<file path="config.mk">
export PLATFORM = asap7
export DESIGN_NAME = fetch_sequencer
export DESIGN_NICKNAME = d
export VERILOG_FILES = /design/src/rtl/fetch_sequencer_pkg.sv /design/src/rtl/fetch_sequencer_word_assembler.sv /design/src/rtl/fetch_sequencer.sv
export SDC_FILE = /design/constraint.sdc
export NUM_CORES = 1
export LEC_CHECK = 0
export BUFFER_PORTS_ARGS = -buffer_cell BUFx2_ASAP7_75t_R
export CORE_UTILIZATION = 40
export CORNER = WC
export CTS_CLUSTER_SIZE = 24
export DETAILED_ROUTE_END_ITERATION = 6
export PLACE_DENSITY = 0.63
export SLEW_MARGIN = 40
export SYNTH_ARGS = -nofsm -noshare
export SYNTH_HDL_FRONTEND = slang
export SYNTH_SLANG_ARGS = --single-unit
</file>
<file path="constraint.sdc">
# times in ps, capacitances in fF
create_clock -name clk -period 700 [get_ports clk]
set_clock_uncertainty 20 [all_clocks]
set_input_delay 70 -clock clk [delete_from_list [all_inputs] [get_ports clk]]
set_output_delay 70 -clock clk [all_outputs]
set_load 1 [all_outputs]
</file>
<file path="src/rtl/fetch_sequencer_pkg.sv">
// Shared state encodings and command bytes for the debug fetch sequencer.
// Also used by the UART TX reporter that decodes out_state.
package fetch_sequencer_pkg;

    localparam int          WORD_LEN    = 32;
    localparam int          RAM_AW      = 11;
    localparam logic [31:0] MARKER_WORD = 32'hFFFF_FFFF;

    localparam logic [7:0] CHAR_CONT   = 8'h63;
    localparam logic [7:0] CHAR_STEP   = 8'h73;
    localparam logic [7:0] CHAR_NEXT   = 8'h6E;
    localparam logic [7:0] CHAR_RELOAD = 8'h72;

    typedef enum logic [2:0] {
        ST_LOAD      = 3'd0,
        ST_WAIT_MODE = 3'd1,
        ST_RUN_CONT  = 3'd2,
        ST_STEP_WAIT = 3'd3,
        ST_STEP_EXEC = 3'd4,
        ST_DONE      = 3'd5
    } state_t;

endpackage

</file>
<file path="src/rtl/fetch_sequencer_word_assembler.sv">
// Packs received bytes MSB-first into a word and flags the final byte.
// word is combinational so the caller can act in the same cycle.
module word_assembler #(
    parameter int len = 32
) (
    input  logic           clk,
    input  logic           reset,
    input  logic           clear,
    input  logic           enable,
    input  logic [7:0]     rx_data,
    input  logic           rx_done,
    output logic [len-1:0] word,
    output logic           word_valid
);

    localparam int BYTES = len / 8;
    localparam int CW    = (BYTES > 1) ? $clog2(BYTES) : 1;
    localparam logic [CW-1:0] LAST = CW'(BYTES - 1);

    logic [len-1:0] shift;
    logic [CW-1:0]  count;
    logic           take;

    assign take       = enable && rx_done;
    assign word       = {shift[len-9:0], rx_data};
    assign word_valid = take && (count == LAST);

    always_ff @(posedge clk) begin
        if (reset || clear) begin
            shift <= '0;
            count <= '0;
        end else if (take) begin
            shift <= word;
            count <= (count == LAST) ? '0 : count + 1'b1;
        end
    end

endmodule

</file>
<file path="src/rtl/fetch_sequencer.sv">
// Debug controller: loads instruction RAM from UART bytes, then runs
// the pipeline continuously or one step per command until HALT.
module fetch_sequencer
    import fetch_sequencer_pkg::*;
#(
    parameter int          len         = WORD_LEN,
    parameter int          ADDR_WIDTH  = RAM_AW,
    parameter logic [31:0] END_MARKER  = MARKER_WORD,
    parameter logic [7:0]  CMD_CONT    = CHAR_CONT,
    parameter logic [7:0]  CMD_STEP    = CHAR_STEP,
    parameter logic [7:0]  CMD_NEXT    = CHAR_NEXT,
    parameter logic [7:0]  CMD_RELOAD  = CHAR_RELOAD
) (
    input  logic                  clk,
    input  logic                  reset,
    input  logic [7:0]            in_rx_data,
    input  logic                  in_rx_done,
    input  logic                  in_halt,
    output logic                  out_wr_en,
    output logic [ADDR_WIDTH-1:0] out_wr_addr,
    output logic [len-1:0]        out_wr_data,
    output logic                  out_pc_reset,
    output logic                  out_pipe_enable,
    output logic                  out_step_done,
    output logic                  out_done,
    output logic [2:0]            out_state
);

    localparam logic [ADDR_WIDTH-1:0] ADDR_MAX = '1;

    state_t                state;
    state_t                state_next;
    logic [ADDR_WIDTH-1:0] addr;
    logic [len-1:0]        word;
    logic                  word_valid;
    logic                  is_marker;
    logic                  write_word;
    logic                  reload;

    word_assembler #(.len(len)) u_asm (
        .clk        (clk),
        .reset      (reset),
        .clear      (reload),
        .enable     (state == ST_LOAD),
        .rx_data    (in_rx_data),
        .rx_done    (in_rx_done),
        .word       (word),
        .word_valid (word_valid)
    );

    assign is_marker  = (word == len'(END_MARKER));
    assign write_word = (state == ST_LOAD) && word_valid && !is_marker;
    assign reload     = (state == ST_DONE) && in_rx_done
                        && (in_rx_data == CMD_RELOAD);
    assign out_state  = state;

    always_comb begin
        state_next = state;
        unique case (state)
            ST_LOAD: begin
                if (word_valid && (is_marker || addr == ADDR_MAX))
                    state_next = ST_WAIT_MODE;
            end
            ST_WAIT_MODE: begin
                unique case (1'b1)
                    (in_rx_done && in_rx_data == CMD_CONT):
                        state_next = ST_RUN_CONT;
                    (in_rx_done && in_rx_data == CMD_STEP):
                        state_next = ST_STEP_WAIT;
                    default: ;
                endcase
            end
            ST_RUN_CONT: begin
                if (in_halt)
                    state_next = ST_DONE;
            end
            ST_STEP_WAIT: begin
                if (in_rx_done && in_rx_data == CMD_NEXT)
                    state_next = ST_STEP_EXEC;
            end
            ST_STEP_EXEC: begin
                state_next = in_halt ? ST_DONE : ST_STEP_WAIT;
            end
            ST_DONE: begin
                if (reload)
                    state_next = ST_LOAD;
            end
            default: state_next = ST_LOAD;
        endcase
    end

    // Outputs are registered from the next state so they line up with it.
    always_ff @(posedge clk) begin
        if (reset) begin
            state           <= ST_LOAD;
            addr            <= '0;
            out_wr_en       <= 1'b0;
            out_wr_addr     <= '0;
            out_wr_data     <= '0;
            out_pc_reset    <= 1'b1;
            out_pipe_enable <= 1'b0;
            out_step_done   <= 1'b0;
            out_done        <= 1'b0;
        end else begin
            state     <= state_next;
            out_wr_en <= write_word;
            if (write_word) begin
                out_wr_addr <= addr;
                out_wr_data <= word;
                if (addr != ADDR_MAX)
                    addr <= addr + 1'b1;
            end
            if (reload)
                addr <= '0;
            out_pc_reset    <= (state_next == ST_LOAD)
                               || (state_next == ST_WAIT_MODE);
            out_pipe_enable <= (state_next == ST_RUN_CONT)
                               || (state_next == ST_STEP_EXEC);
            out_step_done   <= (state == ST_STEP_EXEC);
            out_done        <= (state_next == ST_DONE);
        end
    end

endmodule

</file>
-- Yosys cells after proc, flatten, opt, wreduce, memory -nomap -nowiden
Cells that the tools add are included.
- bits in registers: 88
- output and inout bits: 51
- add/subtract/negate cells: 2
- eq/ne operators: 17
- mux-type cells: 8
- reduce and logical (&&, ||, !) cells: 19
- operator list (cell ; number):
    $eq A32 B32 Y1 const B ; 1
    $eq A8 B7 Y1 const B ; 4
    $pmux W3 S6 ; 1
    $mux W3 ; 5
    $eq A3 B3 Y1 const B ; 4
    $add A11 B1 Y11 const B ; 1
    $eq A11 B11 Y1 const B ; 1
    $ne A11 B11 Y1 const B ; 1
    $logic_and A1 B1 Y1 ; 10
    $eq A3 B2 Y1 const B ; 3
    $eq A3 B1 Y1 const B ; 2
    $logic_not A3 Y1 ; 2
    $pmux W3 S2 ; 1
    $logic_or A1 B1 Y1 ; 4
    $add A2 B1 Y2 const B ; 1
    $eq A2 B2 Y1 const B ; 1
    $mux W2 ; 1
    $reduce_and A2 Y1 ; 1
    $reduce_or A2 Y1 ; 1
    $logic_not A1 Y1 ; 1

-- Depth between registers and ports, before layout
Gate-level depths: netlist (run 1).
- depth in word-level cells: 8
- mapped depth: 9

-- Modules after synthesis
A second synthesis (run 1) with hierarchy kept.
- cell total of the unflattened synthesis: 526
- area, all modules: 65.406 um^2
- modules (own cells, without submodules) (module ; times used ; cells each ; area each (um^2) ; sequential area each (um^2)):
    fetch_sequencer ; 1 ; 381 ; 47.458 ; 18.079
    word_assembler ; 1 ; 145 ; 17.948 ; 7.582

-- Worst setup path before layout (run 1)
OpenSTA, ideal clock, no wires.
- path kind: register to register
- start point: register u_asm.shift[19]
- end point: register out_wr_addr[4]
- setup time: 26.9 ps
- arrival: 477.8 ps
- data required time: 653.1 ps
- path slack: 175.4 ps
- cell stages (with the launch flop): 8
- buffers on the path: 2
- period minus slack after synthesis: 524.6 ps
- cell sequence: DFFHQNx1 -> OR4x1 -> OR5x1 -> OR5x2 -> NAND2x2 -> BUFx2 -> OA211x2 -> BUFx6f
- word-level cells in the longest chain between the ends: 3
- RTL lines (element ; RTL line ; source):
    from (decl) ; fetch_sequencer_word_assembler.sv:20 ; logic [len-1:0] shift;
    from (signal assigned) ; fetch_sequencer_word_assembler.sv:33 ; shift <= word;
    $eq A32 B32 Y1 ; fetch_sequencer.sv:51 ; assign is_marker = (word == len'(END_MARKER));
    $logic_not A1 Y1 ; fetch_sequencer.sv:52 ; assign write_word = (state == ST_LOAD) && word_valid && !is_marker;
    $logic_and A1 B1 Y1 ; fetch_sequencer.sv:52 ;
    to (signal assigned) ; fetch_sequencer.sv:108 ; out_wr_addr <= addr;
    to (decl) ; fetch_sequencer.sv:20 ; output logic [ADDR_WIDTH-1:0] out_wr_addr,
No other way between the ends.
A chain may end at the register's enable or synchronous reset.

-- Worst setup path after layout (run 1)
- start point: register u_asm.shift[3]
- end point: register out_wr_data[13]
- word-level cells in the longest chain between the ends: 3
- RTL lines (element ; RTL line ; source):
    $eq A32 B32 Y1 ; fetch_sequencer.sv:51 ;
    $logic_not A1 Y1 ; fetch_sequencer.sv:52 ;
    $logic_and A1 B1 Y1 ; fetch_sequencer.sv:52 ;
    to (signal assigned) ; fetch_sequencer.sv:109 ; out_wr_data <= word;
    to (decl) ; fetch_sequencer.sv:21 ; output logic [len-1:0] out_wr_data,
No other way between the ends.

==> impl_metrics.csv, run 1 <==
group,metric,value,unit
placement,place_hpwl,748,um
setup_path,critPathCaptureType,"flop",
clocking,cts_tree,"built",
floorplan,fp.dieW,14.6,um
global_route,grt_pass1_vias,3613,
drt,drtAntennaViolNets,0,
setup_path,worstSetupPathType,"flop to flop",
setup_path,startpoint,"u_asm.shift[3]",
finish,area_growth,2.21,%
clocking,postCtsSetupBuffers,0,
clocking,insertion_delay,95,ps
timing,finalMaxSlewViolations,0,
timing,maxSlewHeadroom,51.2,%
synthesis,ys_seq_area_share,40.6,%
job,cap_violations,0,
drt,routed_via_density,6.57,
floorplan,die_area,212,um2
global_route,grt_max_degree,49,
synthesis,avgSynthCellArea,0.125,um2
floorplan,row_count,46,
setup_path,rr_endpoint,"out_wr_data[13]",
floorplan,dieHeight,14.6,um
power_and_ir_drop,powerDensity,3560,mW/mm2
timing,fin_crit_sh,85.3,%
timing,grt_setup_unrepaired,"false",
synthesis,synthFlopType,"DFFHQNx1",
timing,finalSetupViolCount,0,
power_and_ir_drop,switching_share,22.4,%
drt,wl,1060,um
clocking,htree_num_levels,3,
timing,worst_pin_slew,156,ps
drt,first_iter_violations,112,
global_route,gr-total-overflow,0,
placement,port_buffers,62,
global_route,grt.total_usage,6.25,%
setup_path,rr_startpoint,"u_asm.shift[3]",
finish,antennaDiodeCount,0,
setup_path,reg2reg_slack,103,ps
setup_path,worstRegToRegCells,6,
placement,gp_congestion,0.539,
synthesis,synth_warnings,1,
timing,setup_tns,0,ps
setup_path,critPathRequiredTime,755,ps
timing,final.min_clock_period,597,ps
synthesis,synth_cell_types,27,
run_status,status,"complete, no violations",
finish,nNetsFinal,513,
synthesis,synth_area,63.3,um2
setup_path,crit_path_max_fanout,27,
setup_path,crit_end,"out_wr_data[13]",
synthesis,ys_ff_latch,88,
power_and_ir_drop,power_frac_comb,8.2,%
synthesis,syn-num-nets,519,
power_and_ir_drop,p_leak,873,nW
setup_path,crit_arrival,652,ps
min_path,hp-class,"input pin to flop",
drt,post_drt_wl_per_cell,1.77,um
synthesis,postSynth.asyncResetShare,0,%
floorplan,ioPinCount,63,
floorplan,coreArea,156,um2
clocking,cts-root-buf,"BUFx4",
floorplan,start_util,40.7,%
power_and_ir_drop,intPower,0.000178,W
clocking,cts_sinks,88,
power_and_ir_drop,switchingPower,0.0000516,W
clocking,ctsLongestPathBuffers,2,
timing,fmax,1680,MHz
drt,drc_errors,0,
clocking,clkTransAtPathRegs,41,ps
setup_path,start_kind,"flop",
clocking,numCtsBuffers,9,
synthesis,syn_inst,507,
global_route,grt_first_pass_wirelength,1710,um
timing,final_hold_viol_count,0,
finish,drive_above_1_share,36.8,%
power_and_ir_drop,power_frac_seq,53.8,%
timing,setup_slack,103,ps
power_and_ir_drop,ir_worst_vdd,1.37,mV
power_and_ir_drop,clkPwrFrac,38.0,%
drt,drt_first_pass_iters,4,
placement,dp_worst_setup_slack,112,ps
drt,vias,3929,
==> layout by cell type (no fill, tap or decap), types with 2 or more instances in the layout <==
cell type,n
AO21x1,45
BUFx6f,2
AND4x1,6
AND2x2,6
BUFx4f,3
BUFx12,2
DFFHQNx1,88
OR5x1,7
OR4x1,10
AOI21x1,2
INVx3,3
NAND2x1,30
BUFx24,2
AND3x1,11
OAI21x1,6
BUFx4,9
OA211x2,69
BUFx3,4
OA21x2,4
NOR2x1,6
BUFx2,71
NOR3x1,2
INVx1,94
AOI211x1,2
XNOR2x2,5
BUFx5,2
OR3x1,10
==> repair_timing <==
| item | in CTS | in global routing |
|---|---|---|
| hold buffers | 1 | 5 |
| gates resized for setup | 0 | 0 |
| endpoints found under the hold margin | 6 | 7 |
==> cells in the mapped netlist, types with 2 or more instances <==
cell / n / area share, %
INVx1: 95 / 6.6
DFFHQNx1: 88 / 41
OA211x2: 69 / 13
BUFx2: 62 / 7.1
AO21x1: 45 / 6.2
BUFx6f: 30 / 6.9
NAND2x1: 30 / 4.1
AND3x1: 11 / 1.5
OR3x1: 10 / 1.4
OR4x1: 10 / 1.6
OR5x1: 7 / 1.3
AND2x2: 6 / 0.83
AND4x1: 6 / 0.97
NOR2x1: 6 / 0.83
OAI21x1: 6 / 1.1
XNOR2x2: 5 / 1.3
BUFx12f: 4 / 1.7
OA21x2: 4 / 0.65
AOI211x1: 2 / 0.55
AOI21x1: 2 / 0.37
BUFx3: 2 / 0.28
NOR3x1: 2 / 0.51
==> power by group through the flow <==
stage	clock network, W	logic (W)	registers (W)
global placement	0	0.0000178	0.000129
CTS	0.0000886	0.0000183	0.000124
floorplan	0	0.0000186	0.000129
detailed placement	0	0.0000182	0.000129
finish	0.0000874	0.0000188	0.000124
global route	0.0000922	0.0000200	0.000124
==> routing by layer <==
| metal | global-route usage, % | vias up | wire (um) |
|---|---|---|---|
| M6 | 0 | 0 | 0 |
| M5 | 2.32 | 0 | 33 |
| M3 | 11.3 | 218 | 476 |
| M7 | 0 | - | 0 |
| M4 | 2.49 | 44 | 94 |
| M2 | 14.6 | 2066 | 454 |
| M1 | - | 1601 | - |
==> registers in the layout, indices dropped and copies added, names as in the netlist <==
signal	count
out_wr_data	32
u_asm.shift	24
addr	11
out_wr_addr	11
out_state	3
u_asm.count	2
out_done	1
out_pc_reset	1
out_pipe_enable	1
out_step_done	1
out_wr_en	1
==> cells by family (layout without fill, tap and decap cells) <==
group                     after synthesis  after routing  share of synthesized area [%]
xor gates and xnor gates                5              5                           1.27
DFF                                    88             88                           40.6
buffers and inverters                 193            192                           22.6
and+or+nand+nor                        93             93                           14.0
AOI/OAI and AO/OA                     128            128                           21.6
==> cell type report <==
cell class,count,area [um2]
multi-input cells,226,23.3
inverters,95,4.18
repair buffers,81,6.52
fillers,792,90.9
well taps,92,2.68
flip-flops and latches,88,25.7
clock buffers,14,2.14
clock inverters,2,0.146
==> stage by stage <==
step	instances	cell area [um2]	total power [W]	hold slack [ps]	util, %
floorplan	507	63.3	0.000147	60.8	-
global placement	569	60.9	0.000147	66.0	39.1
detailed placement	572	61.2	0.000147	67.4	39.3
CTS	589	63.5	0.000231	0.887	40.8
global route	598	64.7	0.000236	0.963	41.6
finish	598	64.7	0.000230	8.08	41.6
==> how the worst min path moves through the flow <==
| stage | slack, ps | startpoint | to | cells past startpoint |
|---|---|---|---|---|
| after floorplan | 61 | addr[3] | addr[3] | 1 |
| after global placement | 66 | addr[3] | addr[3] | 1 |
| after detailed placement | 67 | addr[3] | addr[3] | 1 |
| after CTS | 0.9 | in_rx_data[0] | out_wr_data[0] | 2 |
| after global routing | 1 | in_rx_data[5] | u_asm.shift[5] | 2 |
| final | 8 | in_rx_data[5] | u_asm.shift[5] | 2 |
==> critical path, stage by stage, from the launching register on <==
cell	delay, ps
DFFHQNx1	110
OR4x1	65
OR4x1	61
OR5x2	90
NAND2x2	80
BUFx5	87
OA211x2	52
No activity file was read; power rests on OpenSTA's default activity.
==> inputs of run 2 (changes only) <==
--- a/config.mk
+++ b/config.mk
@@ -5,6 +5,7 @@
 export SDC_FILE = /design/constraint.sdc
 export NUM_CORES = 1
 export LEC_CHECK = 0
+export ABC_AREA = 1
 export BUFFER_PORTS_ARGS = -buffer_cell BUFx2_ASAP7_75t_R
 export CORE_UTILIZATION = 40
 export CORNER = WC
==> run 2 against run 1 <==
Against the previous run:
- first-iteration DRC count fell by 16%
- clock power fell by 5.9%
- design area rose by 15%
- critical path type unchanged
- critical endpoint is now out_wr_data[1]
- largest power group unchanged
- highest routed layer unchanged
==> impl_metrics.csv, run 2 <==
group,metric,value,unit
placement,gp_congestion,0.545,
synthesis,postSynth.asyncResetShare,0,%
finish,nNetsFinal,596,
setup_path,worstSetupPathType,"flop to flop",
setup_path,critPathCaptureType,"flop",
synthesis,synth_warnings,1,
job,cap_violations,0,
clocking,htree_num_levels,3,
power_and_ir_drop,p_leak,959,nW
clocking,clkTransAtPathRegs,38,ps
synthesis,synthFlopType,"DFFHQNx1",
setup_path,crit_path_max_fanout,13,
synthesis,synth_commonest_cells,"DFFHQNx1, NOR2x1, INVx1, NAND2x1, OA21x2",
power_and_ir_drop,powerDensity,3040,mW/mm2
drt,drt_first_pass_iters,2,
drt,wl,1140,um
setup_path,path_buf_inv,5,
setup_path,crit_arrival,590,ps
global_route,grt_first_pass_wirelength,1850,um
clocking,cts-resized-gates,0,
floorplan,row_count,46,
run_status,status,"complete, no violations",
synthesis,ys_ff_latch,88,
timing,fin_crit_sh,76.3,%
timing,finalSetupViolCount,0,
global_route,gr-total-overflow,0,
synthesis,avgSynthCellArea,0.127,um2
drt,drtAntennaViolNets,0,
drt,post_drt_wl_per_cell,1.67,um
timing,finalMaxSlewViolations,0,
drt,first_iter_violations,94,
timing,maxSlewHeadroom,43.3,%
power_and_ir_drop,total_power,0.000226,W
floorplan,dieHeight,14.7,um
clocking,cts_sinks,88,
setup_path,slowest_stage,"DFFHQNx1",
floorplan,start_util,41.0,%
synthesis,ys_seq_area_share,39.7,%
synthesis,synth_area_leader_cell,"DFFHQNx1",
clocking,insertion_delay,94,ps
synthesis,synth_most_common_cell,"DFFHQNx1",
synthesis,synth.area.top_cells,"DFFHQNx1, NOR2x1, NAND2x1",
synthesis,synth_cell_types,28,
synthesis,synth_area,64.7,um2
finish,top_register,"out_wr_data",
clocking,ctsLongestPathBuffers,2,
global_route,grt_max_degree,34,
min_path,hp-class,"input pin to flop",
placement,port_buffers,62,
finish,area_growth,15.0,%
timing,fmax,1870,MHz
global_route,grt_pass1_vias,3981,
floorplan,ioPinCount,63,
finish,layout_commonest_cell,"DFFHQNx1",
floorplan,die_area,217,um2
setup_path,critPathRequiredTime,756,ps
timing,worst_pin_slew,181,ps
clocking,numCtsBuffers,9,
floorplan,fp.dieW,14.7,um
power_and_ir_drop,ir_worst_vdd,1.23,mV
synthesis,syn-num-nets,522,
timing,setup_tns,0,ps
finish,antennaDiodeCount,0,
finish,largest_register_ffs,32,
setup_path,start_kind,"flop",
setup_path,path_delay_family,"buffers and inverters",
drt,routed_via_density,6.02,
finish,drive_above_1_share,30.1,%
synthesis,syn_inst,510,
clocking,cts-root-buf,"BUFx4",
timing,final_hold_viol_count,0,
timing,final.min_clock_period,534,ps
global_route,grt.total_usage,6.83,%
clocking,cts_tree,"built",
synthesis,yosys.area.top_type_share,39.7,%
setup_path,max_stage_delay,117,ps
finish,layout_common_cells,"DFFHQNx1, NOR2x1, BUFx2, INVx1, NAND2x1",
setup_path,crit_chain,"NAND2x2 -> NOR2x2 -> INVx3 -> NOR3x2 -> OAI21x1 -> BUFx2 -> BUFx6f -> BUFx6f -> NOR2x1 -> AOI211x1 -> BUFx2",
timing,grt_setup_unrepaired,"false",
placement,place_hpwl,840,um
finish,reg_top3,"out_wr_data x32, u_asm.shift x24",
drt,drc_errors,0,
floorplan,coreArea,158,um2
drt,vias,4102,
## run 2: worst reg2reg max path, stage by stage, from the launching register on
cell and delay, ps:
DFFHQNx1 117, NAND2x2 45, NOR2x2 26, INVx3 36, NOR3x2 34, OAI21x1 26, BUFx2 52, BUFx6f 43
BUFx6f 39, NOR2x1 22, AOI211x1 22, BUFx2 35
## run 2: area by class of cell
| cell class | instances | area (um2) |
|---|---|---|
| multi-input cells | 319 | 33.3 |
| well taps | 92 | 2.68 |
| repair buffers | 87 | 7.13 |
| clock buffers | 16 | 2.10 |
| inverters | 79 | 3.53 |
| fillers | 847 | 83.2 |
| flip-flops and latches | 88 | 25.7 |
## run 2: timing repair
item,in CTS,in global routing
setup endpoints to repair,0,0
hold buffers,10,1
endpoints found under the hold margin,8,1
setup buffers,0,0
## run 2: worst paths after layout
kind                  startpoint              to  slack, ps  depth (start not counted)
setup / recovery    out_state[2]  out_wr_data[1]        166                         11
hold / removal           in_halt    out_pc_reset         20                          5
setup reg to reg    out_state[2]  out_wr_data[1]        166                         11
hold reg to reg   out_wr_addr[5]  out_wr_addr[5]         65                          1
## run 2: logic make-up after synthesis
logic type	share of synthesized area, %
xor gates and xnor gates	2.23
buffers and inverters	8.83
AOI/OAI and AO/OA	24.0
DFF	39.7
and+or+nand+nor	25.3
## run 2: power by group
part / total [W] / switching, W / internal, W
Sequential: 0.000123 / 0.00000275 / 0.000120
Combinational: 0.0000210 / 0.0000113 / 0.00000904
Clock: 0.0000822 / 0.0000383 / 0.0000439
Total: 0.000226 / 0.0000523 / 0.000173
## run 2: routing by layer
layer	GRT usage [%]	up-vias	wire (um)
M7	0	-	0
M6	0	0	0
M5	2.95	0	46
M4	1.93	50	70
M3	12.9	138	521
M2	15.8	2165	500
M1	-	1749	-
## run 2: stage by stage
stage               instance area [um2]  util (%)  setup slack (ps)  hold WS (ps)  std cells
floorplan                          64.7         -               255          62.2        510
finish                             74.4      47.2               166          20.0        681
CTS                                73.2      46.4               159         0.885        674
detailed placement                 70.3      44.6               185          64.8        648
global route                       74.4      47.2               147          14.3        681
global placement                   70.3      44.6               159          65.4        648
